$ cat src/rtl/ber_test_controller.sv
// ---------------------------------------------------------------------------
// ber_test_controller
//
// Purpose:
//   Sequences a bit-error-rate test over a serial channel. A PRBS7 pattern is
//   transmitted, the channel latency is located by stepping a lag value until
//   LOCK_WINDOW consecutive received bits match the delayed transmit history,
//   and then injection is enabled (inject_stop low) while mismatches are
//   counted over a programmed number of bits. Results hold until the next
//   test starts.
//
// Ports:
//   clock         in   single clock, all state changes on posedge
//   reset         in   asynchronous active-low reset
//   start         in   begin a test (accepted in IDLE, DONE or FAIL)
//   abort         in   cancel a running test (FLUSH, SEARCH, CHECK)
//   sample_count  in   number of bits to check, latched on accepted start
//   rx_data       in   bit returned from the channel
//   rx_valid      in   rx_data is a valid 0/1 decode
//   tx_data       out  PRBS bit driven into the channel
//   inject_stop   out  1 = error injection suppressed
//   busy          out  high in FLUSH, SEARCH and CHECK
//   done          out  high in DONE
//   fail          out  high in FAIL (no alignment found)
//   locked        out  alignment found, held through DONE
//   lag           out  current / found channel latency in cycles
//   error_count   out  saturating mismatch count from CHECK
//   bits_count    out  number of bits compared in CHECK
// ---------------------------------------------------------------------------
module ber_test_controller #(
  parameter int MAX_LAG     = 15,
  parameter int LOCK_WINDOW = 64,
  parameter int COUNT_W     = 32,
  parameter int ERR_W       = 32,
  parameter int LAG_W       = $clog2(MAX_LAG + 1)
) (
  input  logic               clock,
  input  logic               reset,
  input  logic               start,
  input  logic               abort,
  input  logic [COUNT_W-1:0] sample_count,
  input  logic               rx_data,
  input  logic               rx_valid,
  output logic               tx_data,
  output logic               inject_stop,
  output logic               busy,
  output logic               done,
  output logic               fail,
  output logic               locked,
  output logic [LAG_W-1:0]   lag,
  output logic [ERR_W-1:0]   error_count,
  output logic [COUNT_W-1:0] bits_count
);

  localparam int         RUN_W     = $clog2(LOCK_WINDOW + 1);
  localparam logic [6:0] LFSR_SEED = 7'h7F;

  typedef enum logic [2:0] {
    S_IDLE,
    S_FLUSH,
    S_SEARCH,
    S_CHECK,
    S_DONE,
    S_FAIL
  } state_t;

  state_t             state_q;
  logic [6:0]         lfsr_q;
  logic               tx_data_q;
  logic               inject_stop_q;
  logic               busy_q;
  logic               done_q;
  logic               fail_q;
  logic               locked_q;
  logic [LAG_W-1:0]   lag_q;
  logic [LAG_W-1:0]   flush_cnt_q;
  logic [RUN_W-1:0]   match_run_q;
  logic [ERR_W-1:0]   error_count_q;
  logic [COUNT_W-1:0] bits_count_q;
  logic [COUNT_W-1:0] sample_q;

  // past_q[k] holds the tx_data value driven k+1 cycles ago
  logic [MAX_LAG-1:0] past_q;

  logic [6:0]         lfsr_d;
  logic [MAX_LAG:0]   hist_d;
  logic               expected_bit;
  logic               mismatch;
  logic               running;
  logic               launch;
  logic               abort_hit;

  // Fibonacci PRBS7, x^7 + x^6 + 1: feedback from bits 6 and 5, shift left
  assign lfsr_d = {lfsr_q[5:0], lfsr_q[6] ^ lfsr_q[5]};

  // hist_d[0] is the bit currently on tx_data, hist_d[k] the bit k cycles ago
  assign hist_d = {past_q, tx_data_q};

  always_comb begin
    expected_bit = hist_d[lag_q];
    mismatch     = !rx_valid || (rx_data != expected_bit);
  end

  assign running   = (state_q == S_FLUSH) || (state_q == S_SEARCH) ||
                     (state_q == S_CHECK);
  // abort outranks start whenever a test is running
  assign abort_hit = abort && running;
  assign launch    = start && !running;

  always_ff @(posedge clock or negedge reset) begin
    if (!reset) begin
      state_q       <= S_IDLE;
      lfsr_q        <= LFSR_SEED;
      tx_data_q     <= 1'b0;
      inject_stop_q <= 1'b1;
      busy_q        <= 1'b0;
      done_q        <= 1'b0;
      fail_q        <= 1'b0;
      locked_q      <= 1'b0;
      lag_q         <= '0;
      flush_cnt_q   <= '0;
      match_run_q   <= '0;
      error_count_q <= '0;
      bits_count_q  <= '0;
      sample_q      <= '0;
      past_q        <= '0;
    end else begin
      past_q <= hist_d[MAX_LAG-1:0];

      // The pattern keeps running in every state except IDLE
      if (state_q != S_IDLE) begin
        lfsr_q    <= lfsr_d;
        tx_data_q <= lfsr_d[6];
      end

      if (launch) begin
        state_q       <= S_FLUSH;
        lfsr_q        <= LFSR_SEED;
        tx_data_q     <= LFSR_SEED[6];
        inject_stop_q <= 1'b1;
        busy_q        <= 1'b1;
        done_q        <= 1'b0;
        fail_q        <= 1'b0;
        locked_q      <= 1'b0;
        lag_q         <= '0;
        flush_cnt_q   <= '0;
        match_run_q   <= '0;
        error_count_q <= '0;
        bits_count_q  <= '0;
        sample_q      <= sample_count;
      end else if (abort_hit) begin
        // Counts and lag stay frozen for inspection
        state_q       <= S_IDLE;
        tx_data_q     <= 1'b0;
        inject_stop_q <= 1'b1;
        busy_q        <= 1'b0;
        done_q        <= 1'b0;
        fail_q        <= 1'b0;
        locked_q      <= 1'b0;
      end else begin
        case (state_q)
          S_FLUSH: begin
            // MAX_LAG+1 cycles so the channel and history hold real pattern
            if (flush_cnt_q == LAG_W'(MAX_LAG)) begin
              state_q     <= S_SEARCH;
              lag_q       <= '0;
              match_run_q <= '0;
            end else begin
              flush_cnt_q <= flush_cnt_q + 1'b1;
            end
          end

          S_SEARCH: begin
            if (mismatch) begin
              match_run_q <= '0;
              if (lag_q == LAG_W'(MAX_LAG)) begin
                state_q  <= S_FAIL;
                busy_q   <= 1'b0;
                fail_q   <= 1'b1;
                locked_q <= 1'b0;
              end else begin
                lag_q <= lag_q + 1'b1;
              end
            end else if (match_run_q == RUN_W'(LOCK_WINDOW - 1)) begin
              // This match completes the window
              state_q       <= S_CHECK;
              locked_q      <= 1'b1;
              inject_stop_q <= 1'b0;
              match_run_q   <= '0;
            end else begin
              match_run_q <= match_run_q + 1'b1;
            end
          end

          S_CHECK: begin
            if (bits_count_q < sample_q) begin
              bits_count_q <= bits_count_q + 1'b1;
              if (mismatch && (error_count_q != {ERR_W{1'b1}})) begin
                error_count_q <= error_count_q + 1'b1;
              end
            end else begin
              state_q       <= S_DONE;
              busy_q        <= 1'b0;
              done_q        <= 1'b1;
              inject_stop_q <= 1'b1;
            end
          end

          default: begin
            // IDLE, DONE and FAIL hold until an accepted start
          end
        endcase
      end
    end
  end

  assign tx_data     = tx_data_q;
  assign inject_stop = inject_stop_q;
  assign busy        = busy_q;
  assign done        = done_q;
  assign fail        = fail_q;
  assign locked      = locked_q;
  assign lag         = lag_q;
  assign error_count = error_count_q;
  assign bits_count  = bits_count_q;

endmodule

$ cat config.mk
export PLATFORM = ihp-sg13g2
export DESIGN_NAME = ber_test_controller
export DESIGN_NICKNAME = d
export VERILOG_FILES = /design/src/rtl/ber_test_controller.sv
export SDC_FILE = /design/constraint.sdc
export NUM_CORES = 1
export LEC_CHECK = 0
export BUFFER_PORTS_ARGS = -buffer_cell sg13g2_buf_2
export CORE_UTILIZATION = 30
export CTS_CLUSTER_SIZE = 7
export DETAILED_ROUTE_END_ITERATION = 16
export PLACE_DENSITY = 0.59
export RECOVER_POWER = 50
export SETUP_SLACK_MARGIN = 0.2
export SYNTH_ARGS = -nofsm -noshare
export SYNTH_HDL_FRONTEND = slang
export SYNTH_SLANG_ARGS = --single-unit
$ cat constraint.sdc
create_clock -name clock -period 1.7 [get_ports clock]
set_input_delay 0.17 -clock clock [delete_from_list [all_inputs] [get_ports clock]]
set_output_delay 0.17 -clock clock [all_outputs]
set_load 0.01 [all_outputs]
==> results of run 1 <==
==> logic make-up after synthesis <==
family | after synthesis | synth area share (%)
flops | 142 | 50.9
compound gates | 128 | 9.21
simple gates | 366 | 24.3
mux | 51 | 7.50
buf+inv | 80 | 4.50
xor+xnor | 34 | 3.61
==> state kept, by name, summed over array words and instances (netlist names) <==
name	count
inject_stop	1
flush_cnt_q	4
busy	1
locked	1
state_q	3
done	1
tx_data	1
lfsr_q	7
sample_q	32
match_run_q	7
fail	1
lag	4
error_count	32
past_q	15
bits_count	32
==> layout make-up <==
| class | instances | area, sq um |
|---|---|---|
| clock buffers | 49 | 1500 |
| clock inverters | 14 | 76.2 |
| fillers | 2830 | 26400 |
| inverters | 37 | 201 |
| multi-input cells | 579 | 6460 |
| flip-flops and latches | 142 | 6980 |
| repair buffers | 355 | 3520 |
==> where the power goes <==
group	total [uW]	switching (uW)	internal [uW]
clock	4070	1260	2810
sequential	5930	358	5570
combinational	2960	1470	1490
total	13000	3080	9880
==> worst reg2reg max path, stage by stage, from the launching register on <==
cell      delay, ns
dfrbpq_2       0.18
nand3_1        0.12
nor4_2         0.16
nand3_1        0.16
nor4_2         0.12
and4_1         0.18
nand4_1        0.14
nor3_2         0.18
buf_8          0.14
and3_1         0.14
mux2_1         0.16
==> metal layers <==
metal   vias up  track usage, %  routed length [um]
Metal5        -               0                  32
Metal4        3               0                 320
Metal3       68            11.5               14500
Metal2     3066            15.7               16300
Metal1     3631               -                   -
==> repair_timing <==
| action | in CTS | in global routing |
|---|---|---|
| setup buffers | 34 | 16 |
| hold buffers | 29 | 0 |
| hold endpoints to repair | 29 | 0 |
| cloned | 0 | 0 |
| resized for setup | 62 | 45 |
| endpoints found under the setup margin | 83 | 102 |
| pin swaps | 58 | 23 |
==> synthesized netlist by cell type (6+ instances only) <==
cell type / number
buf_1: 29
nand3_1: 42
a22oi_1: 6
mux2_1: 46
a221oi_1: 6
nor4_1: 9
nor2_1: 75
xor2_1: 10
a21oi_1: 50
o21ai_1: 52
buf_4: 6
nand3b_1: 8
nand2_1: 65
xnor2_1: 24
a21o_1: 12
and2_1: 24
nand2b_1: 45
and3_1: 8
nand4_1: 22
dfrbpq_1: 142
nor3_1: 22
nor2b_1: 19
inv_1: 37
and4_1: 9
==> placed cells by master (no fill, tap or decap), drive strengths merged <==
master / n
nor4: 12
a221oi: 6
nand2: 66
nand2b: 45
and2: 24
a22oi: 6
nand3b: 8
or4: 1
mux2: 46
xnor2: 24
dlygate4sd3: 29
mux4: 5
buf: 375
or3: 5
and3: 8
dfrbpq: 142
a21o: 12
a21oi: 52
or2: 5
nand3: 42
nor2: 75
and4: 9
inv: 51
nor2b: 19
nand4: 22
xor2: 10
nor3: 25
o21ai: 52
==> through the flow <==
step	instances	area (sq um)
after floorplan	801	13900
after global placement	1034	15700
after detailed placement	1034	15700
after CTS	1160	18400
after global routing	1176	18700
final	1176	18700
==> how the worst max path moves through the flow <==
stage                              startpoint                          to  cells past startpoint
global route        bits_count[2]$_DFFE_PN0P_  bits_count[24]$_DFFE_PN0P_                     12
global placement    bits_count[2]$_DFFE_PN0P_  bits_count[30]$_DFFE_PN0P_                     10
floorplan           bits_count[0]$_DFFE_PN0P_  bits_count[30]$_DFFE_PN0P_                     10
finish              bits_count[2]$_DFFE_PN0P_  bits_count[30]$_DFFE_PN0P_                     10
CTS                 bits_count[2]$_DFFE_PN0P_  bits_count[30]$_DFFE_PN0P_                     10
detailed placement         lag[2]$_DFFE_PN0P_      state_q[1]$_DFFE_PN0P_                     10
==> results.sh, run 1 <==
export IMPL_fp_dieW_um=248
export IMPL_dp_hpwl_um=23400
export IMPL_grt_pass1_wl_um=48200
export IMPL_nets=1202
export IMPL_via_per_inst=5.76
export IMPL_clk_latency_ns=0.38
export IMPL_gp_congestion=0.503
export IMPL_violations="fanout limit, setup timing"
export IMPL_fmax_mhz=565
export IMPL_syn_inst=801
export IMPL_worst_pin_slew_ns=0.443
export IMPL_synth_area_per_cell_sq_um=17.1
export IMPL_setup_slack_ns=-0.0689
export IMPL_io_pins=112
export IMPL_antenna_cells=0
export IMPL_critical_path_arrival_ns=2.02
export IMPL_area_growth_pct=37.2
export IMPL_grt_pass1_vias=7205
export IMPL_hold_end="sample_q[1]$_DFFE_PN0P_"
export IMPL_crit_family="simple AND/OR/NAND/NOR gates"
export IMPL_antenna_found_initial=0
export IMPL_ys_seq_area_share_pct=50.9
export IMPL_end_kind="flop"
export IMPL_start_util_pct=30.3
export IMPL_period_share_pct=104
export IMPL_crit_chain="nand3_1 > nor4_2 > nand3_1 > nor4_2 > and4_1 > nand4_1 > nor3_2 > buf_8 > and3_1 > mux2_1"
export IMPL_synthesis_area_sq_um=13700
export IMPL_powerDensity_nw_per_um2=692
export IMPL_ys_warnings_count=1
export IMPL_yosys_area_top_type="dfrbpq_1"
export IMPL_rsz0062_at_grt="yes"
export IMPL_synth_area_leaders="dfrbpq_1 51%, mux2_1 6.1%, nor2_1 4.0%, nand2_1 3.5%, o21ai_1 3.5%"
export IMPL_finalSetupViolCount=20
export IMPL_num_vias=6768
export IMPL_rr_endpoint="bits_count[30]$_DFFE_PN0P_"
export IMPL_min_path_cells=2
export IMPL_drv_fanout=1
export IMPL_place_ws_ns=-0.0836
export IMPL_wire_per_inst_um=26.5
export IMPL_grt_ovfl_total=0
export IMPL_hp_class="input port to flop"
export IMPL_p_leak_uw=1.76
export IMPL_finalClockSkew_ns=0.0194
export IMPL_r2r_slack_ns=-0.07
export IMPL_synth_ff_type="dfrbpq_1"
export IMPL_worstPathRequired_ns=1.95
export IMPL_r2r_cells=10
export IMPL_power_total_uw=13000
export IMPL_first_pass_iters=4
export IMPL_io_buffers=111
export IMPL_grt_usage_pct=6.71
export IMPL_slowest_delay_ns=0.18
export IMPL_cts_tree="built"
export IMPL_drtAntennaViolNets=0
export IMPL_critPathSlowestCell="dfrbpq_2"
export IMPL_drv_cap=0
export IMPL_ys_ff_latch=142
export IMPL_drtIter0Drc=265
export IMPL_ctsLongestPathBuffers=3
export IMPL_core_area_sq_um=45100
export IMPL_synth_nets=839
export IMPL_final_hold_violation_count=0
export IMPL_dieArea_sq_um=61700
export IMPL_clock_sinks=142
export IMPL_r2r_start="bits_count[2]$_DFFE_PN0P_"
export IMPL_taps=0
export IMPL_hold_start="sample_count[1]"
export IMPL_drive_gt1_share_pct=27.0
export IMPL_slew_violations=0
export IMPL_grt_start_max_net_pins=17
export IMPL_drc=0
export IMPL_fp_row_count=56
export IMPL_critPathKind="flop to flop"
export IMPL_synth_top_cell_area_share_pct=50.9
export IMPL_die_h_um=248
export IMPL_fin_crit_ns=1.77
export IMPL_max_slew_margin_rel_pct=82.3
export IMPL_path_buf_inv=1
export IMPL_clkSlewWorstSetupHoldPaths_ns=0.03
export IMPL_holdWs_ns=0.0143
export IMPL_htreeDepth=5
export IMPL_setup_worst_path_start_class="flop"
export IMPL_cts_root_buf="buf_8"
export IMPL_cp_max_fo=5
export IMPL_fin_util_pct=41.6
export IMPL_wl_um=31200
export IMPL_status="finished, violations left"
export IMPL_cts_buffers=49
export IMPL_ir_worst_vdd_v=0.0113
export IMPL_synth_cell_types=34
export IMPL_tns_ns=-0.504
No activity file was read; power rests on OpenSTA's default activity.
==> inputs of run 2 (changes only) <==
--- a/config.mk
+++ b/config.mk
@@ -9,9 +9,8 @@
 export CORE_UTILIZATION = 30
 export CTS_CLUSTER_SIZE = 7
 export DETAILED_ROUTE_END_ITERATION = 16
-export PLACE_DENSITY = 0.59
 export RECOVER_POWER = 50
-export SETUP_SLACK_MARGIN = 0.2
+export SETUP_SLACK_MARGIN = 0.1
 export SYNTH_ARGS = -nofsm -noshare
 export SYNTH_HDL_FRONTEND = slang
 export SYNTH_SLANG_ARGS = --single-unit
==> run 2 against run 1 <==
Compared with the run above: the flow still finishes with violations (fanout limit, setup timing); first-iteration DRC count grew 13%; combinational power grew 7.8%; sequential share of layout area decreased by 0.43 points; count of clock-buffer cells in the layout unchanged; hold slack got worse by 0.0010 ns; global-route usage is essentially flat; critical path type unchanged; largest cell class unchanged; highest routed layer is now Metal4.
==> results.sh, run 2 (synthesis gave the netlist of run 1 again) <==
export IMPL_crit_chain="nand3_1 > nor4_2 > nand3_1 > nor4_2 > and4_1 > nand4_1 > nor3_2 > buf_2 > and3_1 > mux2_1"
export IMPL_fp_dieW_um=248
export IMPL_r2r_start="bits_count[0]$_DFFE_PN0P_"
export IMPL_drive_gt1_share_pct=27.0
export IMPL_violations="fanout limit, setup timing"
export IMPL_final_common_cell="buf_1"
export IMPL_die_h_um=248
export IMPL_r2r_cells=10
export IMPL_rr_endpoint="bits_count[23]$_DFFE_PN0P_"
export IMPL_fin_util_pct=42.1
export IMPL_io_pins=112
export IMPL_worst_pin_slew_ns=0.394
export IMPL_fillers=2750
export IMPL_critical_path_arrival_ns=2.06
export IMPL_drc=0
export IMPL_wire_per_inst_um=26.9
export IMPL_cts_root_buf="buf_8"
export IMPL_critPathKind="flop to flop"
export IMPL_io_buffers=111
export IMPL_core_area_sq_um=45100
export IMPL_via_per_inst=5.89
export IMPL_worstPathRequired_ns=1.94
export IMPL_grt_pass1_vias=7212
export IMPL_grt_start_max_net_pins=17
export IMPL_grt_usage_pct=6.69
export IMPL_cts_buffers=49
export IMPL_dp_cells=1028
export IMPL_ir_worst_vdd_v=0.00780
export IMPL_metal2_length_um=16900
export IMPL_drv_cap=0
export IMPL_gp_congestion=0.504
export IMPL_final_cell_mix="165 x buf_1, 141 x buf_2, 120 x dfrbpq_1, 63 x nor2_1, 54 x nand2_1"
export IMPL_hold_start="sample_count[17]"
export IMPL_r2r_slack_ns=-0.12
export IMPL_htreeDepth=5
export IMPL_powerDensity_nw_per_um2=695
export IMPL_slowest_delay_ns=0.21
export IMPL_status="finished, violations left"
export IMPL_cp_startpoint="bits_count[0]$_DFFE_PN0P_"
export IMPL_drtAntennaViolNets=0
export IMPL_setup_worst_path_start_class="flop"
export IMPL_slew_violations=0
export IMPL_finalSetupViolCount=49
export IMPL_grt_ovfl_total=0
export IMPL_dp_hpwl_um=23300
export IMPL_min_path_cells=2
export IMPL_antenna_cells=0
export IMPL_drtIter0Drc=300
export IMPL_final_hold_violation_count=0
export IMPL_first_pass_iters=5
export IMPL_area_growth_pct=39.0
export IMPL_wl_um=31800
export IMPL_cp_max_fo=3
export IMPL_nets=1210
export IMPL_num_vias=6971
export IMPL_max_slew_margin_rel_pct=84.3
export IMPL_hold_end="sample_q[17]$_DFFE_PN0P_"
export IMPL_fin_crit_ns=1.82
export IMPL_dieArea_sq_um=61700
export IMPL_drv_fanout=1
export IMPL_end_kind="flop"
export IMPL_p_leak_uw=1.76
export IMPL_period_share_pct=107
export IMPL_holdWs_ns=0.0133
export IMPL_grt_pass1_wl_um=48400
export IMPL_critPathSlowestCell="nor3_2"
export IMPL_clock_sinks=142
export IMPL_hp_class="input port to flop"
export IMPL_cts_tree="built"
export IMPL_fin_cells=1184
export IMPL_rsz0062_at_grt="yes"
export IMPL_finalClockSkew_ns=0.0197
export IMPL_antenna_found_initial=0
export IMPL_clkSlewWorstSetupHoldPaths_ns=0.03
export IMPL_fp_row_count=56
export IMPL_wl_metal4_um=701
export IMPL_ctsLongestPathBuffers=3
export IMPL_start_util_pct=30.3
export IMPL_fmax_mhz=550
export IMPL_taps=0
export IMPL_clk_latency_ns=0.37
export IMPL_metal3WireLength_um=14200
export IMPL_setup_slack_ns=-0.119
## run 2: cell types whose count changed in the layout (fill, tap and decap cells not counted), sizes merged
| cell | before | now |
|---|---|---|
| dlygate4sd3 | 29 | 28 |
| buf | 375 | 384 |
## run 2: worst max path at each step
stage | slack, ns | to
after floorplan | -0.13 | bits_count[30]$_DFFE_PN0P_
after global placement | -0.10 | bits_count[9]$_DFFE_PN0P_
after detailed placement | -0.1 | bits_count[9]$_DFFE_PN0P_
after CTS | -0.09 | state_q[0]$_DFFE_PN0P_
after global routing | -0.25 | bits_count[23]$_DFFE_PN0P_
final | -0.12 | bits_count[23]$_DFFE_PN0P_
## run 2: final cells by class
class	instances	area, sq um	area share, %
repair buffers	363	3750	19.8
flip-flops and latches	142	7000	36.8
inverters	37	205	1.08
clock inverters	14	76.2	0.401
multi-input cells	579	6460	34.0
clock buffers	49	1500	7.92
## run 2: through the flow
step           instance area [sq um]  total power [uW]  TNS [ns]  setup slack [ns]
3_5_place_dp                   15700              8460     -2.50           -0.0992
6_report                       19000             13200     -1.85            -0.119
3_3_place_gp                   15700              8430     -2.38            -0.104
4_1_cts                        18400             12800     -1.28           -0.0942
5_1_grt                        19000             13700     -8.67            -0.252
2_1_floorplan                  13800              7550    -0.699            -0.134
## run 2: critical path, delay by kind of cell, from the launching register on
family        cells  cell delay, ns
simple gates      8            1.23
buf+inv           1            0.14
mux               1            0.15
flops             1            0.18
## run 2: power breakdown
group          switching (uW)  internal [uW]  total, uW
Combinational            1460           1730       3190
Sequential                395           5590       5980
Clock                    1230           2810       4040
Total                    3080          10100      13200
## run 2: layer usage
metal / up-vias / share of wire [%] / GRT usage (%)
Metal3: 123 / 45 / 11.1
Metal1: 3641 / - / -
Metal5: - / 0 / 0
Metal4: 0 / 2.2 / 0.0352
Metal2: 3207 / 53 / 16.1
## run 2: timing repair
| action | CTS | global route |
|---|---|---|
| endpoints found under the hold margin | 28 | 0 |
| hold buffers | 28 | 0 |
| setup buffers | 43 | 22 |
| resized for setup | 69 | 57 |
| pin swaps | 52 | 60 |
| endpoints found under the setup margin | 76 | 86 |
==> inputs of run 3 (changes only) <==
==> constraint.sdc (replaced) <==
create_clock -name clock -period 1.9 [get_ports clock]
set_input_delay 0.19 -clock clock [delete_from_list [all_inputs] [get_ports clock]]
set_output_delay 0.19 -clock clock [all_outputs]
set_load 0.01 [all_outputs]
==> run 3 against run 2 <==
Compared with the run above: the flow finishes with violations (fanout limit); sequential share of layout area up 2.1 points; fmax up 1.2%; die area unchanged; combinational power down 26%; clock power down 11%; critical path depth unchanged; clock skew down 0.012 ns; flip-flop and latch count unchanged; count of clock-buffer cells in the layout unchanged.
==> results.sh, run 3 (synthesis gave the netlist of run 1 again) <==
export IMPL_finalSetupViolCount=0
export IMPL_htreeDepth=5
export IMPL_period_share_pct=94.6
export IMPL_final_hold_violation_count=0
export IMPL_finalClockSkew_ns=0.00733
export IMPL_clk_latency_ns=0.37
export IMPL_via_per_inst=5.98
export IMPL_grt_ovfl_total=0
export IMPL_grt_usage_pct=6.32
export IMPL_fillers=2802
export IMPL_slew_violations=0
export IMPL_cts_buffers=49
export IMPL_violations="fanout limit"
export IMPL_fp_dieW_um=248
export IMPL_taps=0
export IMPL_critical_path_arrival_ns=2.05
export IMPL_end_kind="flop"
export IMPL_regArea_sq_um=6980
export IMPL_critPathKind="flop to flop"
export IMPL_nets=1127
export IMPL_clock_sinks=142
export IMPL_final_area_sq_um=17900
export IMPL_antenna_cells=0
export IMPL_worstPathRequired_ns=2.15
export IMPL_fin_cells=1101
export IMPL_first_pass_iters=4
export IMPL_drc=0
export IMPL_dieArea_sq_um=61700
export IMPL_cts_tree="built"
export IMPL_die_h_um=248
export IMPL_multi_input_area_sq_um=6340
export IMPL_final_common_cell="buf_1"
export IMPL_hp_class="input port to flop"
export IMPL_antenna_found_initial=0
export IMPL_gp_congestion=0.507
export IMPL_routed_top_layer="Metal5"
export IMPL_io_pins=112
export IMPL_worst_pin_slew_ns=0.517
export IMPL_holdWs_ns=0.0356
export IMPL_status="finished, violations left"
export IMPL_wire_per_inst_um=27.2
export IMPL_fmax_mhz=556
export IMPL_core_area_sq_um=45100
export IMPL_io_buffers=111
export IMPL_drive_gt1_share_pct=21.6
export IMPL_cts_root_buf="buf_8"
export IMPL_area_growth_pct=31.1
export IMPL_ir_worst_vdd_v=0.00621
export IMPL_drv_cap=0
export IMPL_rsz0062_at_grt="yes"
export IMPL_place_ws_ns=-0.126
export IMPL_drtIter0Drc=343
export IMPL_wl_metal4_um=520
export IMPL_placed_area_sq_um=15200
export IMPL_drv_fanout=1
export IMPL_p_leak_uw=1.82
export IMPL_grt_start_max_net_pins=17
export IMPL_dp_hpwl_um=22700
export IMPL_clkSlewWorstSetupHoldPaths_ns=0.03
export IMPL_fin_crit_ns=1.80
export IMPL_powerDensity_nw_per_um2=632
export IMPL_num_vias=6584
export IMPL_start_util_pct=30.3
export IMPL_setup_worst_path_start_class="flop"
export IMPL_fp_row_count=56
export IMPL_drtAntennaViolNets=0
export IMPL_metal3WireLength_um=13800
export IMPL_grt_pass1_vias=6827
export IMPL_final_cell_mix="129 x buf_1, 128 x dfrbpq_1, 100 x buf_2, 70 x nor2_1, 60 x nand2_1"
export IMPL_wl_um=29900
export IMPL_cp_max_fo=8
export IMPL_metal2_length_um=15500
export IMPL_ctsLongestPathBuffers=3
export IMPL_dp_cells=976
export IMPL_max_slew_margin_rel_pct=79.4
export IMPL_setup_slack_ns=0.102
export IMPL_grt_pass1_wl_um=45200
## run 3: cell type report
cell class | instances | share of cell area [%]
clock buffer | 49 | 8.39
clock inverter | 14 | 0.425
inverter | 37 | 1.13
multi-input combinational | 579 | 35.4
sequential | 142 | 39.0
timing repair buffer | 280 | 15.7
## run 3: path summary, 6_finish.rpt
| check | start | slack [ns] | cells after the start | end |
|---|---|---|---|---|
| setup / recovery | bits_count[1]$_DFFE_PN0P_ | 0.10 | 10 | bits_count[30]$_DFFE_PN0P_ |
| hold / removal | sample_count[31] | 0.04 | 2 | sample_q[31]$_DFFE_PN0P_ |
| setup reg to reg | bits_count[1]$_DFFE_PN0P_ | 0.10 | 10 | bits_count[30]$_DFFE_PN0P_ |
| hold reg to reg | past_q[10]$_DFF_PN0_ | 0.20 | 0 | past_q[11]$_DFF_PN0_ |
| max in group asynchronous | reset | 0.97 | 4 | past_q[6]$_DFF_PN0_ |
| min in group asynchronous | reset | 0.15 | 1 | sample_q[31]$_DFFE_PN0P_ |
## run 3: power breakdown
group / switching, uW / internal, uW
clock: 1090 / 2520
combinational: 1160 / 1200
sequential: 371 / 4980
total: 2620 / 8700
## run 3: what timing repair did
action / 4_1_cts / 5_1_grt
endpoints found under the setup margin: 70 / 73
endpoints found under the hold margin: 31 / 0
pin swaps: 5 / 52
resized for setup: 14 / 77
hold buffers: 31 / 0
setup buffers: 2 / 29
## run 3: per-layer routing
layer / track usage [%] / vias up
Metal4: 0.106 / 4
Metal1: - / 3480
Metal3: 10.8 / 85
Metal5: 0 / -
Metal2: 14.7 / 3015
## run 3: critical path, cell delays in order, from the launching register on
cell      delay, ns
dfrbpq_2       0.19
nand3_1        0.12
nor4_2         0.16
nand3_1        0.15
nor4_2         0.14
and4_1         0.19
nand4_1        0.14
nor3_2         0.15
buf_8          0.12
and3_1         0.14
mux2_1         0.16
## run 3: per-stage QoR
step | total power (uW) | setup TNS [ns] | util [%]
CTS | 11100 | 0 | 38.4
floorplan | 6710 | 0 | -
finish | 11300 | 0 | 39.7
global placement | 7420 | -0.897 | 33.6
detailed placement | 7460 | -1.48 | 33.6
global route | 11800 | -0.118 | 39.7
